<file path="config.mk">
export PLATFORM = asap7
export DESIGN_NAME = hyperbus_addr_map_flat
export DESIGN_NICKNAME = d
export VERILOG_FILES = /design/src/rtl/hyperbus_addr_map_if.sv /design/src/rtl/hyperbus_addr_map.sv /design/src/flat_wrapper.sv
export SDC_FILE = /design/constraint.sdc
export NUM_CORES = 1
export LEC_CHECK = 0
export BUFFER_PORTS_ARGS = -buffer_cell BUFx2_ASAP7_75t_R
export CAP_MARGIN = 40
export CORE_MARGIN = 0.75
export CORE_UTILIZATION = 50
export CORNER = WC
export DETAILED_ROUTE_END_ITERATION = 8
export PLACE_DENSITY = 0.69
export SYNTH_ARGS = -nofsm -noshare
export SYNTH_HDL_FRONTEND = slang
export SYNTH_SLANG_ARGS = --single-unit
</file>
<file path="constraint.sdc">
# times in ps, capacitances in fF
create_clock -name clk_i -period 3180 [get_ports clk_i]
set_clock_uncertainty 20 [all_clocks]
set_input_delay 159 -clock clk_i [delete_from_list [all_inputs] [get_ports clk_i]]
set_output_delay 159 -clock clk_i [all_outputs]
set_load 1 [all_outputs]
</file>
<file path="src/rtl/hyperbus_addr_map_if.sv">
// hyperbus_addr_map_if: config register port and decode request/response bundle.
// slave: decoder side (hyperbus_addr_map); master: front-end / config side.
interface hyperbus_addr_map_if #(
  parameter int NumPhys   = 1,
  parameter int NumChips  = 2,
  parameter int AddrWidth = 48,
  parameter int RegAw     = $clog2(4*NumPhys*NumChips+1)
);
  localparam int PhyW = NumPhys > 1 ? $clog2(NumPhys) : 1;
  logic                 reg_valid_i;
  logic                 reg_write_i;
  logic [RegAw-1:0]     reg_addr_i;
  logic [31:0]          reg_wdata_i;
  logic                 reg_ready_o;
  logic [31:0]          reg_rdata_o;
  logic                 reg_error_o;
  logic                 req_valid_i;
  logic                 req_ready_o;
  logic [AddrWidth-1:0] req_addr_i;
  logic                 rsp_valid_o;
  logic                 rsp_ready_i;
  logic [PhyW-1:0]      rsp_phy_o;
  logic [NumChips-1:0]  rsp_cs_o;
  logic [AddrWidth-1:0] rsp_offset_o;
  logic                 rsp_err_o;
  modport slave (
    input  reg_valid_i, reg_write_i, reg_addr_i, reg_wdata_i, req_valid_i, req_addr_i, rsp_ready_i,
    output reg_ready_o, reg_rdata_o, reg_error_o, req_ready_o,
           rsp_valid_o, rsp_phy_o, rsp_cs_o, rsp_offset_o, rsp_err_o
  );
  modport master (
    output reg_valid_i, reg_write_i, reg_addr_i, reg_wdata_i, req_valid_i, req_addr_i, rsp_ready_i,
    input  reg_ready_o, reg_rdata_o, reg_error_o, req_ready_o,
           rsp_valid_o, rsp_phy_o, rsp_cs_o, rsp_offset_o, rsp_err_o
  );
endinterface

</file>
<file path="src/rtl/hyperbus_addr_map.sv">
// hyperbus_addr_map: runtime-programmable PHY/chip-select address decoder with atomic rule commit.
// Ports: clk_i, rst_i (async, active-high); bus (slave) carries the config register port
// (reg_*) and the one-stage decode pipeline (req_* in, rsp_* out).
module hyperbus_addr_map #(
  parameter int                   NumPhys      = 1,
  parameter int                   NumChips     = 2,
  parameter int                   AddrWidth    = 48,
  parameter logic [AddrWidth-1:0] RstBase      = 'h4000_0000,
  parameter logic [AddrWidth-1:0] RstChipBytes = 'h80_0000,
  parameter int                   RegAw        = $clog2(4*NumPhys*NumChips+1)
) (
  input logic                clk_i,
  input logic                rst_i,
  hyperbus_addr_map_if.slave bus
);
  localparam int NumRules = NumPhys*NumChips;
  localparam int PhyW     = NumPhys > 1 ? $clog2(NumPhys) : 1;
  localparam int IdxW     = RegAw-2;
  localparam logic [RegAw-1:0] CtrlIdx = RegAw'(4*NumRules);
  typedef enum logic [1:0] {IDLE, DRAIN, APPLY} state_t;
  state_t               r_state;
  logic [AddrWidth-1:0] r_sh_start [NumRules];
  logic [AddrWidth-1:0] r_sh_end   [NumRules];
  logic [AddrWidth-1:0] r_act_start[NumRules];
  logic [AddrWidth-1:0] r_act_end  [NumRules];
  logic                 r_en, r_rsp_valid, r_err;
  logic [PhyW-1:0]      r_phy;
  logic [NumChips-1:0]  r_cs;
  logic [AddrWidth-1:0] r_off;
  logic [IdxW-1:0]      w_idx;
  logic [1:0]           w_sel;
  logic                 w_in_rules, w_is_ctrl, w_pending, w_sh_wr, w_ctrl_wr, w_req_acc, w_hit;
  logic [31:0]          w_rdata;
  logic [PhyW-1:0]      w_phy;
  logic [NumChips-1:0]  w_cs;
  logic [AddrWidth-1:0] w_off;
  assign w_idx      = bus.reg_addr_i[RegAw-1:2];
  assign w_sel      = bus.reg_addr_i[1:0];
  assign w_in_rules = bus.reg_addr_i < CtrlIdx;
  assign w_is_ctrl  = bus.reg_addr_i == CtrlIdx;
  assign w_pending  = r_state != IDLE;
  assign w_sh_wr    = bus.reg_valid_i && bus.reg_write_i && w_in_rules;
  assign w_ctrl_wr  = bus.reg_valid_i && bus.reg_write_i && w_is_ctrl;
  // Shadow writes stall until the pending commit has copied the shadow set.
  assign bus.reg_ready_o  = !(w_pending && w_sh_wr);
  assign bus.reg_error_o  = bus.reg_valid_i && bus.reg_addr_i > CtrlIdx;
  assign bus.reg_rdata_o  = w_rdata;
  assign bus.req_ready_o  = r_state == IDLE && (!r_rsp_valid || bus.rsp_ready_i);
  assign w_req_acc        = bus.req_valid_i && bus.req_ready_o;
  assign bus.rsp_valid_o  = r_rsp_valid;
  assign bus.rsp_phy_o    = r_phy;
  assign bus.rsp_cs_o     = r_cs;
  assign bus.rsp_offset_o = r_off;
  assign bus.rsp_err_o    = r_err;
  always_comb begin
    w_rdata = w_is_ctrl ? {30'd0, w_pending, r_en} : '0;
    for (int i = 0; i < NumRules; i++)
      if (w_in_rules && w_idx == IdxW'(i))
        w_rdata = w_sel == 2'd0 ? r_sh_start[i][31:0] :
                  w_sel == 2'd1 ? 32'(r_sh_start[i][AddrWidth-1:32]) :
                  w_sel == 2'd2 ? r_sh_end[i][31:0] : 32'(r_sh_end[i][AddrWidth-1:32]);
  end
  // Scan high to low so the lowest matching rule is the one left standing.
  // start <= addr < end already rules out windows with end <= start.
  always_comb begin
    w_hit = 1'b0;
    w_phy = '0;
    w_cs  = '0;
    w_off = '0;
    for (int i = NumRules-1; i >= 0; i--)
      if (r_en && bus.req_addr_i >= r_act_start[i] && bus.req_addr_i < r_act_end[i]) begin
        w_hit = 1'b1;
        w_phy = PhyW'(i / NumChips);
        w_cs  = NumChips'(1) << (i % NumChips);
        w_off = bus.req_addr_i - r_act_start[i];
      end
  end
  always_ff @(posedge clk_i or posedge rst_i)
    if (rst_i) begin
      r_state     <= IDLE;
      r_en        <= 1'b1;
      r_rsp_valid <= 1'b0;
      r_err       <= 1'b0;
      r_phy       <= '0;
      r_cs        <= '0;
      r_off       <= '0;
      for (int i = 0; i < NumRules; i++) begin
        r_sh_start[i]  <= RstBase + AddrWidth'(i) * RstChipBytes;
        r_sh_end[i]    <= RstBase + AddrWidth'(i+1) * RstChipBytes;
        r_act_start[i] <= RstBase + AddrWidth'(i) * RstChipBytes;
        r_act_end[i]   <= RstBase + AddrWidth'(i+1) * RstChipBytes;
      end
    end else begin
      if (w_req_acc) begin
        r_rsp_valid <= 1'b1;
        r_err       <= !w_hit;
        r_phy       <= w_phy;
        r_cs        <= w_cs;
        r_off       <= w_off;
      end else if (bus.rsp_ready_i)
        r_rsp_valid <= 1'b0;
      if (w_ctrl_wr)
        r_en <= bus.reg_wdata_i[0];
      for (int i = 0; i < NumRules; i++)
        if (w_sh_wr && !w_pending && w_idx == IdxW'(i)) begin
          if (w_sel == 2'd0) r_sh_start[i][31:0] <= bus.reg_wdata_i;
          if (w_sel == 2'd1) r_sh_start[i][AddrWidth-1:32] <= bus.reg_wdata_i[AddrWidth-33:0];
          if (w_sel == 2'd2) r_sh_end[i][31:0] <= bus.reg_wdata_i;
          if (w_sel == 2'd3) r_sh_end[i][AddrWidth-1:32] <= bus.reg_wdata_i[AddrWidth-33:0];
        end
      case (r_state)
        IDLE:  if (w_ctrl_wr && bus.reg_wdata_i[1]) r_state <= DRAIN;
        DRAIN: if (!r_rsp_valid || bus.rsp_ready_i) r_state <= APPLY;
        APPLY: begin
          r_act_start <= r_sh_start;
          r_act_end   <= r_sh_end;
          r_state     <= IDLE;
        end
        default: r_state <= IDLE;
      endcase
    end
endmodule

</file>
<file path="src/flat_wrapper.sv">
// flat-port wrapper written by rule: the top's interface ports become plain ports
module hyperbus_addr_map_flat 
#(
  parameter int                   NumPhys      = 1,
  parameter int                   NumChips     = 2,
  parameter int                   AddrWidth    = 48,
  parameter logic [AddrWidth-1:0] RstBase      = 'h4000_0000,
  parameter logic [AddrWidth-1:0] RstChipBytes = 'h80_0000,
  parameter int                   RegAw        = $clog2(4*NumPhys*NumChips+1)
)
  (clk_i, rst_i, bus_reg_valid_i, bus_reg_write_i, bus_reg_addr_i, bus_reg_wdata_i, bus_req_valid_i, bus_req_addr_i, bus_rsp_ready_i, bus_reg_ready_o, bus_reg_rdata_o, bus_reg_error_o, bus_req_ready_o, bus_rsp_valid_o, bus_rsp_phy_o, bus_rsp_cs_o, bus_rsp_offset_o, bus_rsp_err_o);
  hyperbus_addr_map_if #(.NumPhys(NumPhys), .NumChips(NumChips), .AddrWidth(AddrWidth), .RegAw(RegAw)) bus_i ();
  input logic clk_i;
  input logic rst_i;
  input wire logic [$bits(bus_i.reg_valid_i)-1:0] bus_reg_valid_i;
  input wire logic [$bits(bus_i.reg_write_i)-1:0] bus_reg_write_i;
  input wire logic [$bits(bus_i.reg_addr_i)-1:0] bus_reg_addr_i;
  input wire logic [$bits(bus_i.reg_wdata_i)-1:0] bus_reg_wdata_i;
  input wire logic [$bits(bus_i.req_valid_i)-1:0] bus_req_valid_i;
  input wire logic [$bits(bus_i.req_addr_i)-1:0] bus_req_addr_i;
  input wire logic [$bits(bus_i.rsp_ready_i)-1:0] bus_rsp_ready_i;
  output wire logic [$bits(bus_i.reg_ready_o)-1:0] bus_reg_ready_o;
  output wire logic [$bits(bus_i.reg_rdata_o)-1:0] bus_reg_rdata_o;
  output wire logic [$bits(bus_i.reg_error_o)-1:0] bus_reg_error_o;
  output wire logic [$bits(bus_i.req_ready_o)-1:0] bus_req_ready_o;
  output wire logic [$bits(bus_i.rsp_valid_o)-1:0] bus_rsp_valid_o;
  output wire logic [$bits(bus_i.rsp_phy_o)-1:0] bus_rsp_phy_o;
  output wire logic [$bits(bus_i.rsp_cs_o)-1:0] bus_rsp_cs_o;
  output wire logic [$bits(bus_i.rsp_offset_o)-1:0] bus_rsp_offset_o;
  output wire logic [$bits(bus_i.rsp_err_o)-1:0] bus_rsp_err_o;
  assign bus_i.reg_valid_i = bus_reg_valid_i;
  assign bus_i.reg_write_i = bus_reg_write_i;
  assign bus_i.reg_addr_i = bus_reg_addr_i;
  assign bus_i.reg_wdata_i = bus_reg_wdata_i;
  assign bus_i.req_valid_i = bus_req_valid_i;
  assign bus_i.req_addr_i = bus_req_addr_i;
  assign bus_i.rsp_ready_i = bus_rsp_ready_i;
  assign bus_reg_ready_o = bus_i.reg_ready_o;
  assign bus_reg_rdata_o = bus_i.reg_rdata_o;
  assign bus_reg_error_o = bus_i.reg_error_o;
  assign bus_req_ready_o = bus_i.req_ready_o;
  assign bus_rsp_valid_o = bus_i.rsp_valid_o;
  assign bus_rsp_phy_o = bus_i.rsp_phy_o;
  assign bus_rsp_cs_o = bus_i.rsp_cs_o;
  assign bus_rsp_offset_o = bus_i.rsp_offset_o;
  assign bus_rsp_err_o = bus_i.rsp_err_o;
  hyperbus_addr_map #(.NumPhys(NumPhys), .NumChips(NumChips), .AddrWidth(AddrWidth), .RstBase(RstBase), .RstChipBytes(RstChipBytes), .RegAw(RegAw)) u_core (.clk_i(clk_i), .rst_i(rst_i), .bus(bus_i));
endmodule
</file>
Yosys cells after proc, flatten, opt, wreduce, memory -nomap -nowiden. Cells that the tools add are included.

Register bits: 439. Output and inout bits: 88.

Add/sub/neg operators: 2. Order comparisons: 6. Equal/unequal tests: 9. Muxes and demuxes: 20. Reduce and logical (&&, ||, !) cells: 36.

Operators by type and width (number): 32-bit 2-to-1 mux (8); 48-bit >= comparator (2); 48-bit < comparator (2); 48-bit 2-to-1 mux (2); 48-bit subtractor (2); 2-bit AND reduction (9); 1-bit logical AND (17); 2-bit 2-to-1 mux (5); 2-bit by 1-bit equality test with 1-bit output, second input constant (3); 2-bit equality test, second input constant (3); 2-bit logical NOT (3); 4-bit equality test, second input constant (1); 4-bit greater-than comparator, second input constant (1); 1-bit logical NOT (4); 4-bit < comparator, second input constant (1); 1-bit 2-to-1 mux (4); 2-bit case mux with 2 select lines (1); 2-bit nonzero test (2); 2-bit by 1-bit inequality test with 1-bit output, second input constant (1); 2-bit inequality test, second input constant (1); 1-bit logical OR (1).

Logic depth before layout (Yosys ltp). Gate-level depths: netlist (run 1).

Depth after elaboration: 6. Depth in mapped cells: 15.

Least setup slack after synthesis (run 1). Ideal clock, no wire load.

Kind: input -> register. From: input port bus_req_addr_i[0]. To: register u_core.r_off[34], in the netlist u_core.bus.rsp_offset_o[34]. Data arrival time: 711.3 ps. Slack: 2414.6 ps. Cell stages on the path: 13. Path buffers: 1. Cells stage by stage: BUFx2 -> OR2x2 -> FAx1 -> INVx1 -> MAJx2 -> OA211x2 -> OA21x2 -> OA211x2 -> AO21x1 -> AO21x1 -> XOR2x2 -> AO221x1 -> OA21x2.

Cells in the longest elaborated chain, start to end: 5.

RTL lines: from (decl) (line flat_wrapper.sv:20) `input wire logic [$bits(bus_i.req_addr_i)-1:0] bus_req_addr_i;`; 48-bit >= comparator (line hyperbus_addr_map.sv:71) `if (r_en && bus.req_addr_i >= r_act_start[i] && bus.req_addr_i < r_act_end[i]) begin`; 1-bit logical AND (2 in series) (line hyperbus_addr_map.sv:71); 48-bit 2-to-1 mux (line hyperbus_addr_map.sv:71); 48-bit 2-to-1 mux * (line hyperbus_addr_map.sv:71); to (signal assigned) (line hyperbus_addr_map.sv:99) `r_off <= w_off;`; to (decl) (line hyperbus_addr_map.sv:29) `logic [AddrWidth-1:0] r_off;`.

Every way passes the cells marked *; elsewhere a longest branch is shown, timed or not. A chain may end at the register's enable or synchronous reset.

Final worst setup path (run 1).
From: register u_core.r_state[0]. To: register u_core.r_sh_start[25] in the netlist's numbering.

Cells in the longest elaborated chain, start to end: 5.

RTL lines: from (decl) (line hyperbus_addr_map.sv:21) `state_t r_state;`; from (signal assigned) (line hyperbus_addr_map.sv:80) `r_state <= IDLE;`; from (signal assigned) (line hyperbus_addr_map.sv:112) `IDLE: if (w_ctrl_wr && bus.reg_wdata_i[1]) r_state <= DRAIN;`; from (signal assigned) (line hyperbus_addr_map.sv:113) `DRAIN: if (!r_rsp_valid || bus.rsp_ready_i) r_state <= APPLY;`; 2-bit nonzero test (line hyperbus_addr_map.sv:41) `assign w_pending = r_state != IDLE;`; 1-bit logical NOT (line hyperbus_addr_map.sv:105) `if (w_sh_wr && !w_pending && w_idx == IdxW'(i)) begin`; 1-bit logical AND (2 in series) (line hyperbus_addr_map.sv:105); 2-bit AND reduction (no line); to (signal, indexed assignment) (line hyperbus_addr_map.sv:88) `r_sh_start[i] <= RstBase + AddrWidth'(i) * RstChipBytes;`; to (signal, indexed assignment) (line hyperbus_addr_map.sv:106) `if (w_sel == 2'd0) r_sh_start[i][31:0] <= bus.reg_wdata_i;`; to (signal, indexed assignment) (line hyperbus_addr_map.sv:107) `if (w_sel == 2'd1) r_sh_start[i][AddrWidth-1:32] <= bus.reg_wdata_i[AddrWidth-33:0];`; to (decl) (line hyperbus_addr_map.sv:22) `logic [AddrWidth-1:0] r_sh_start [NumRules];`.

Every way passes these cells.

==> results.toml, run 1 <==
[synth]
synth_xor_area_share_pct = 8.555
synth_flop_cell = "DFFASRHQNx1"
ys_warn_count = 1
ys_ff_latch = 439
synth_compound_area_share_pct = 29.79
yosysSeqAreaShare_pct = 38.40
synth_simple_gate_area_share_pct = 16.76
yosysUniqueCellTypes = 43
synth_cells = 3009
syn_area_um2 = 433.4
async_flop_share_pct = 100.0
synthAdderAreaFrac_pct = 1.669
synth_comb_area_leader = "compound AO/OA/AOI/OAI gates"
syn_avg_cell_area_um2 = 0.1440

[clock_network]
hold_buffers = 0
cts_tree = "built"
clockBufferDepth = 3
postCtsSetupBuffers = 0
post_cts_resized = 0
htree_num_levels = 1
clock_latency_ps = 147
clock-sinks = 439
path_clk_slew_ps = 27
numCtsBuffers = 26
clock-root-buffer = "BUFx8"

[floorplan]
die_w_um = 30.94
die-area_um2 = 957.4
core_um2 = 858.2
num_rows = 108
die_h_um = 30.94
pin_count = 178
start_util_pct = 50.50

[power_and_ir_drop]
p_leak_nw = 4491
power_density_mw_per_mm2 = 1079
ir_drop_mv = 0.5785

[finish]
fin_nets = 3562
post-route-util_pct = 54.89
fill_cells = 4504
multi_input_area_um2 = 246.1
area_growth_pct = 8.692
drive_gt1_share_pct = 34.20
final_cell_mix = "DFFASRHQNx1 (439), TIEHIx1 (439), OA21x2 (289), AND3x1 (262), AO21x1 (260)"
seq_area_um2 = 166.4
final_cell_area_um2 = 471.1
antenna_cells = 0
fin_cells = 3759

[routing]
vias = 33430
drt_wl_total_um = 12040
antenna_left = 0
routed_via_density = 8.892
drc = 0
dr.pass1.iters = 6
dr.first_iter.drc_count = 1022
wl_per_cell_um = 3.204

[critical_path]
crit_type = "flip-flop to flip-flop"
cp_max_fo = 53
r2r_slack_ps = 2280
worst-r2r-cell-count = 7
r2r-start = "u_core.r_state[0]"
crit_path_start = "u_core.r_state[0]"
crit_path_end_kind = "flip-flop"
arrival_ps = 987
worstReg2RegEnd = "u_core.r_sh_start[25]"
required_ps = 3267
cp-start-kind = "flip-flop"

[global_route]
grt-ovfl-total = 0
grt_use_total_pct = 14.53
grt_max_degree = 105
grt_pass1_vias = 27870
grt_pass1_wl_um = 17310

[sta]
max_freq_mhz = 1111
setup_violations = 0
worst_pin_slew_ps = 305.2
maxSlewHeadroom_pct = 4.636
whs_ps = 32.69
grt_setup_unrepaired = "false"
slew_viol_final = 0
finalHoldViolCount = 0
period_minus_slack_ps = 900.4
setup_tns_ps = 0
fin_crit_sh_pct = 28.31

[place]
io_buffers = 176
gp_congestion = 0.6703
hpwl_um = 9354
dp_cells = 3713
place_area_um2 = 460.3

[min_path]
whs_endpoint = "u_core.r_sh_end[69]"
worstHoldPathCells = 2
hold_path.class = "primary input to flip-flop"
hold_start = "bus_reg_wdata_i[21]"

[run_status]
outcome = "finished clean"

[flow_run]
maxCapViolations = 0
worst max-delay path by stage:
stage / end / cells after the start
5_1_grt: u_core.r_sh_start[25] / 7
2_1_floorplan: u_core.r_act_end[24] / 1
3_3_place_gp: u_core.r_sh_end[70] / 7
6_report: u_core.r_sh_start[25] / 7
3_5_place_dp: u_core.r_sh_end[74] / 7
4_1_cts: bus_reg_rdata_o[1] / 6
layout make-up:
| cell class | instances | area share (%) |
|---|---|---|
| Tap cell | 271 | 1.677 |
| Timing Repair Buffer | 211 | 3.380 |
| Tie cell | 440 | 4.085 |
| Clock inverter | 9 | 0.2166 |
| Multi-Input combinational cell | 2245 | 52.23 |
| Inverter | 107 | 1.015 |
| Sequential cell | 439 | 35.33 |
| Clock buffer | 37 | 2.071 |
report_power, final:
group          internal (W)  switching, W
registers          0.000155     0.0000381
logic              0.000118     0.0000953
clock network     0.0000515     0.0000457
total              0.000325      0.000179
state kept, by name, indices dropped and copies added (netlist names):
name                     flops
u_core.bus.rsp_cs_o          2
u_core.bus.rsp_valid_o       1
u_core.r_sh_start           96
u_core.bus.rsp_offset_o     48
u_core.r_sh_end             96
u_core.r_state               2
u_core.r_act_end            96
u_core.bus.rsp_err_o         1
u_core.r_en                  1
u_core.r_act_start          96
through the flow:
stage	total power, W	worst slack (ps)
floorplan	0.0003722	306.0
global placement	0.0004066	2307
detailed placement	0.0004092	2296
CTS	0.0005050	2312
global route	0.0005218	2280
finish	0.0005082	2280
layer usage:
layer / vias up / track usage, % / part of all wire [%] / wire length, µm
M1: 11310 / - / - / -
M2: 18920 / 37.51 / 37 / 4413
M3: 2975 / 27.16 / 46 / 5501
M4: 212 / 4.805 / 16 / 1871
M5: 4 / 2.138 / 2.1 / 251
M6: 2 / 0 / 0.033 / 4
M7: - / 0 / 0.0083 / 1
Yosys cell counts, drive strengths merged, types with 8 or more instances:
cell type	count	area share, %
DFFASRHQN	439	38
OA21	289	6.8
AND3	262	5.3
AO21	261	5.3
NAND2	252	5.1
BUF	216	3.7
AOI21	192	5.2
XOR2	185	6.9
AND2	141	2.9
OA211	139	3.7
INV	107	1.1
AO221	83	2.8
OAI22	55	1.9
MAJ	52	1.6
AND4	46	1.1
XNOR2	46	1.7
OR2	40	0.81
NOR2	36	0.73
AO22	31	0.94
OR3	28	0.57
OA22	20	0.67
OAI21	17	0.46
AO32	14	0.38
AO222	12	0.48
AOI22	9	0.30
AOI211	8	0.32
cell families after synthesis:
| group | after synthesis |
|---|---|
| other | 2 |
| buffers and inverters | 323 |
| flip-flops | 439 |
| AO/OA/AOI/OAI | 1143 |
| XOR/XNOR | 231 |
| AND/OR/NAND/NOR | 817 |
| adder cells (fa/ha/maj) | 54 |
worst max-delay path: stages (launching register included):
cell and delay [ps]:
DFFASRHQNx1 204, BUFx3 148, INVx1 45, OR3x1 87
OR3x1 106, BUFx2 124, NAND2x1 47, OA21x2 40
(Power assumes the default switching activity.)
==> inputs of run 2 (changes only) <==
Clock period 3180 ps to 920 ps, I/O delays scaled along.
==> run 2 against run 1 <==
Compared with the run above: the run now ends with hold timing unresolved; fmax grew 15%; register-to-register slack lost 2100 ps; global-route usage grew 0.20 points; cell count grew 4.4%; sequential power grew to 3.4 times the previous value; clock-buffer cell count shrank 3; routed wire length grew 0.87%; sequential share of layout area shrank 0.96 points; non-clock buffer count grew 165; worst hold slack lost 33 ps; critical path type unchanged; critical endpoint is now u_core.bus.rsp_offset_o[19]; largest cell class unchanged.
==> results.toml, run 2 (synthesis gave the netlist of run 1 again) <==
[floorplan]
die_w_um = 30.94
start_util_pct = 50.50
core_um2 = 858.2
pin_count = 178
die-area_um2 = 957.4
die_h_um = 30.94
num_rows = 108

[sta]
fin_crit_sh_pct = 84.86
worst_pin_slew_ps = 306.6
maxSlewHeadroom_pct = 4.200
finalHoldViolCount = 2
grt_setup_unrepaired = "false"
slew_viol_final = 0
period_minus_slack_ps = 780.7
whs_ps = -0.07630
setup_tns_ps = 0
setup_slack_ps = 139.3
setup_violations = 0
max_freq_mhz = 1281

[finish]
post-route-util_pct = 56.44
final_cell_mix = "DFFASRHQNx1 (439), TIEHIx1 (439), BUFx2 (351), OA21x2 (289), AND3x1 (262)"
final_cell_area_um2 = 484.3
antenna_cells = 0
area_growth_pct = 11.74
drive_gt1_share_pct = 37.21
fin_cells = 3926
fin_nets = 3727
fill_cells = 4496

[critical_path]
crit_type = "flip-flop to flip-flop"
slowest_stage = "DFFASRHQNx1"
critical-path-top-delay-family = "compound AO/OA/AOI/OAI gates"
arrival_ps = 864
required_ps = 1003
crit_chain = "NOR2x1, FAx1, MAJx2, MAJx2, AND3x1, OAI21x1, AO21x1, AO21x1, AOI221x1, BUFx2, AO221x1, OA21x2"
cp_slowest_stage_delay_ps = 112
cp_max_fo = 29
cp-start-kind = "flip-flop"
critical_path_buf_inv_count = 1
crit_path_end_kind = "flip-flop"

[flow_run]
maxCapViolations = 0

[clock_network]
numCtsBuffers = 26
path_clk_slew_ps = 27
clockBufferDepth = 3
clock-root-buffer = "BUFx8"
clock-sinks = 439
clock_latency_ps = 148
cts_tree = "built"
htree_num_levels = 1

[routing]
drc = 0
routed_via_density = 8.675
dr.pass1.iters = 4
dr.first_iter.drc_count = 1069
antenna_left = 0
vias = 34060
drt_wl_total_um = 12150
wl_per_cell_um = 3.094

[global_route]
grt_pass1_wl_um = 17630
grt_pass1_vias = 28790
grt_max_degree = 99
grt_use_total_pct = 14.73
grt-ovfl-total = 0

[run_status]
violations = "hold timing"
outcome = "finished with violations"

[place]
dp_cells = 3718
place_ws_ps = 167.3
place_area_um2 = 461.1
hpwl_um = 9330
gp_congestion = 0.6225
io_buffers = 176

[power_and_ir_drop]
ir_drop_mv = 1.813
power_density_mw_per_mm2 = 3636
p_leak_nw = 4675

[min_path]
hold_path.class = "primary input to asynchronous set/reset pin"
==> run 2: cell types whose count changed in the layout (fill, tap and decap cells not counted), sizes merged <==
cell / change
INV: +3
CKINVDC: +2
BUF: +162
==> run 2: routing by layer <==
metal	track usage (%)	wire, µm	up-vias
M6	0	0	0
M2	37.90	4346	19300
M4	4.050	1866	205
M1	-	-	11650
M3	28.22	5654	2906
M7	0	0	-
M5	2.238	281	0
==> run 2: repair_timing <==
item                                   4_1_cts  5_1_grt
setup buffers                                0        0
endpoints found under the hold margin      287        0
hold buffers                               160        0
==> run 2: stage by stage <==
stage / power, W / hold slack, ps
finish: 0.001761 / -0.07630
global route: 0.001808 / 0.2478
CTS: 0.001750 / 0.9896
detailed placement: 0.001399 / 65.16
global placement: 0.001389 / 63.95
floorplan: 0.001266 / 40.85
==> run 2: area by class of cell <==
cell class                 count  area [µm²]  share of cell area, %
tie                          440       19.25                  3.974
multi-input combinational   2245       246.1                  50.80
clock inverter                14       2.041                 0.4215
tap                          271       7.902                  1.632
clock buffer                  34       9.404                  1.942
inverter                     107       4.913                  1.015
timing repair buffer         376       28.34                  5.852
sequential                   439       166.4                  34.36
==> run 2: final timing paths <==
path | start | endpoint | slack [ps] | depth (start not counted)
min | rst_i | u_core.r_act_end[25] | -0.08 | 5
min reg2reg | u_core.bus.rsp_offset_o[47] | u_core.bus.rsp_offset_o[47] | 64 | 1
max | u_core.r_act_start[48] | u_core.bus.rsp_offset_o[19] | 139 | 12
max in group asynchronous | rst_i | u_core.r_act_end[80] | 666 | 6
min in group clk_i | bus_reg_wdata_i[31] | u_core.r_sh_start[31] | 3 | 5
max reg2reg | u_core.r_act_start[48] | u_core.bus.rsp_offset_o[19] | 139 | 12
==> run 2: power by group <==
group	switching (W)	internal, W
combinational	0.000332	0.000419
sequential	0.000127	0.000535
clock	0.000167	0.000176
==> run 2: worst reg2reg max path, stage by stage (launching register included) <==
cell and delay, ps:
DFFASRHQNx1 112, NOR2x1 39, FAx1 54, MAJx2 50
MAJx2 43, AND3x1 45, OAI21x1 21, AO21x1 44
AO21x1 39, AOI221x1 64, BUFx2 104, AO221x1 69
OA21x2 34
==> inputs of run 3 (changes only) <==
Settings changed: PLACE_DENSITY 0.69 to 0.72.
Clock period 920 ps to 660 ps, I/O delays scaled along.
==> run 3 against run 2 <==
Compared with the run above: the run ends with setup timing unresolved; cell area rose by 4.9%; sequential power rose by 34%; core utilization rose by 2.8 points; setup slack got worse by 150 ps; sequential share of layout area fell by 1.6 points; clock-buffer cell count rose by 3; critical path type unchanged; largest cell class unchanged.
==> results.toml, run 3 (synthesis gave the netlist of run 1 again) <==
[finish]
antenna_cells = 0
area_growth_pct = 17.22
fill_cells = 4657
post-route-util_pct = 59.20
drive_gt1_share_pct = 42.12
fin_nets = 4026
final_cell_area_um2 = 508.0
layout_commonest_cell = "BUFx2"
final_cell_mix = "BUFx2 (621), DFFASRHQNx1 (439), TIEHIx1 (439), OA21x2 (289), AND3x1 (262)"

[critical_path]
arrival_ps = 760
cp_slowest_stage_delay_ps = 110
crit_type = "flip-flop to flip-flop"
critical_path_buf_inv_count = 0
cp_max_fo = 11
slowest_stage = "DFFASRHQNx1"
required_ps = 745
crit_path_end_kind = "flip-flop"
cp-start-kind = "flip-flop"
crit_path_frequent_cell = "AO221x1"
critical-path-top-delay-family = "compound AO/OA/AOI/OAI gates"
crit_chain = "XOR2x2, AND4x1, AO221x1, AO221x1, AO221x1, AO21x1, AO221x2, AND2x6, AO221x1, OA21x2"

[run_status]
outcome = "finished with violations"
violations = "setup timing"

[routing]
antenna_left = 0
routed_via_density = 8.377
vias = 35390
wl_per_cell_um = 2.950
dr.pass1.iters = 4
dr.first_iter.drc_count = 1169
drt_wl_total_um = 12460
drc = 0

[clock_network]
clock-root-buffer = "BUFx8"
clock_latency_ps = 147
cts_tree = "built"
clock-sinks = 439
numCtsBuffers = 27
htree_num_levels = 1
path_clk_slew_ps = 24
clockBufferDepth = 3

[sta]
worst_pin_slew_ps = 271.5
setup_slack_ps = -14.51
slew_viol_final = 0
maxSlewHeadroom_pct = 15.16
period_minus_slack_ps = 674.5
setup_violations = 46
whs_ps = 2.988
fin_crit_sh_pct = 102.2
grt_setup_unrepaired = "true"
finalHoldViolCount = 0
max_freq_mhz = 1483

[power_and_ir_drop]
ir_drop_mv = 3.000
power_density_mw_per_mm2 = 5054
p_leak_nw = 5050

[global_route]
grt_use_total_pct = 15.12
grt_pass1_wl_um = 17970
grt_max_degree = 94
grt-ovfl-total = 0
grt_pass1_vias = 29760

[floorplan]
die_w_um = 30.94
die-area_um2 = 957.4
pin_count = 178
start_util_pct = 50.50
num_rows = 108
die_h_um = 30.94
core_um2 = 858.2

[place]
gp_congestion = 0.6636
hpwl_um = 9551
place_area_um2 = 480.9
io_buffers = 176

[min_path]
hold_path.class = "primary input to flip-flop"

[flow_run]
maxCapViolations = 0
[run 3: cell count changes in the layout (fill, tap and decap cells not counted), moves of 2 or more]
cell,change
AO21x1,-4
AND2x6,+2
BUFx4f,+2
BUFx3,+8
BUFx2,+270
BUFx5,+6
AND2x4,+2
BUFx8,-3
BUFx10,+5
BUFx6f,+9
AO21x2,+4
INVx5,-2
[run 3: per-layer routing]
layer | up-vias | track usage [%] | wire (µm) | part of all wire, %
M5 | 2 | 2.479 | 325 | 2.6
M3 | 3195 | 29.49 | 5857 | 47
M4 | 271 | 4.629 | 2045 | 16
M2 | 19670 | 37.65 | 4231 | 34
M6 | 0 | 0 | 0 | 0
M7 | - | 0 | 0 | 0
M1 | 12250 | - | - | -
[run 3: worst reg2reg max path, delay by kind of cell (launching register included)]
kind / cells / stage delay (ps)
DFF: 1 / 110
AOI/OAI and AO/OA: 7 / 343
and+or+nand+nor: 2 / 103
xor gates and xnor gates: 1 / 60
[run 3: final timing paths]
check | start | endpoint | slack [ps] | cells past startpoint
hold reg to reg | u_core.bus.rsp_err_o | u_core.bus.rsp_err_o | 62 | 1
min in group asynchronous | rst_i | u_core.r_sh_start[58] | 19 | 6
setup reg to reg | u_core.r_act_end[53] | u_core.bus.rsp_offset_o[33] | -15 | 10
hold / removal | bus_req_addr_i[41] | u_core.bus.rsp_offset_o[41] | 3 | 4
max in group asynchronous | rst_i | u_core.r_en | 466 | 6
setup / recovery | u_core.r_act_end[53] | u_core.bus.rsp_offset_o[33] | -15 | 10
[run 3: where the power goes]
| group | switching [W] | total, W | internal, W |
|---|---|---|---|
| Combinational | 0.000527 | 0.00119 | 0.000662 |
| Sequential | 0.000144 | 0.000891 | 0.000746 |
| Clock | 0.000227 | 0.000484 | 0.000257 |
[run 3: cell type report]
class / instances / area, µm² / share of cell area (%)
tie cells: 440 / 19.25 / 3.788
repair buffers: 670 / 50.90 / 10.02
well taps: 271 / 7.902 / 1.555
multi-input cells: 2249 / 246.8 / 48.59
inverters: 107 / 5.103 / 1.004
clock inverters: 11 / 1.662 / 0.3272
flip-flops and latches: 439 / 166.4 / 32.76
clock buffers: 37 / 9.973 / 1.963
[run 3: what timing repair did]
action,in CTS,in global routing
endpoints found under the setup margin,47,50
pin swaps,29,16
setup buffers,13,5
endpoints found under the hold margin,405,0
cloned,2,2
hold buffers,179,0
[run 3: stage by stage]
| step | TNS (ps) | worst slack, ps | total power (W) | instances |
|---|---|---|---|---|
| final | -350.5 | -14.51 | 0.002568 | 4224 |
| after global routing | -912.8 | -25.16 | 0.002638 | 4224 |
| after CTS | -165.2 | -9.571 | 0.002546 | 4217 |
| after detailed placement | -609.0 | -21.99 | 0.002037 | 3975 |
| after global placement | -403.3 | -16.38 | 0.002026 | 3975 |
| after floorplan | -241.2 | -13.90 | 0.001763 | 3447 |
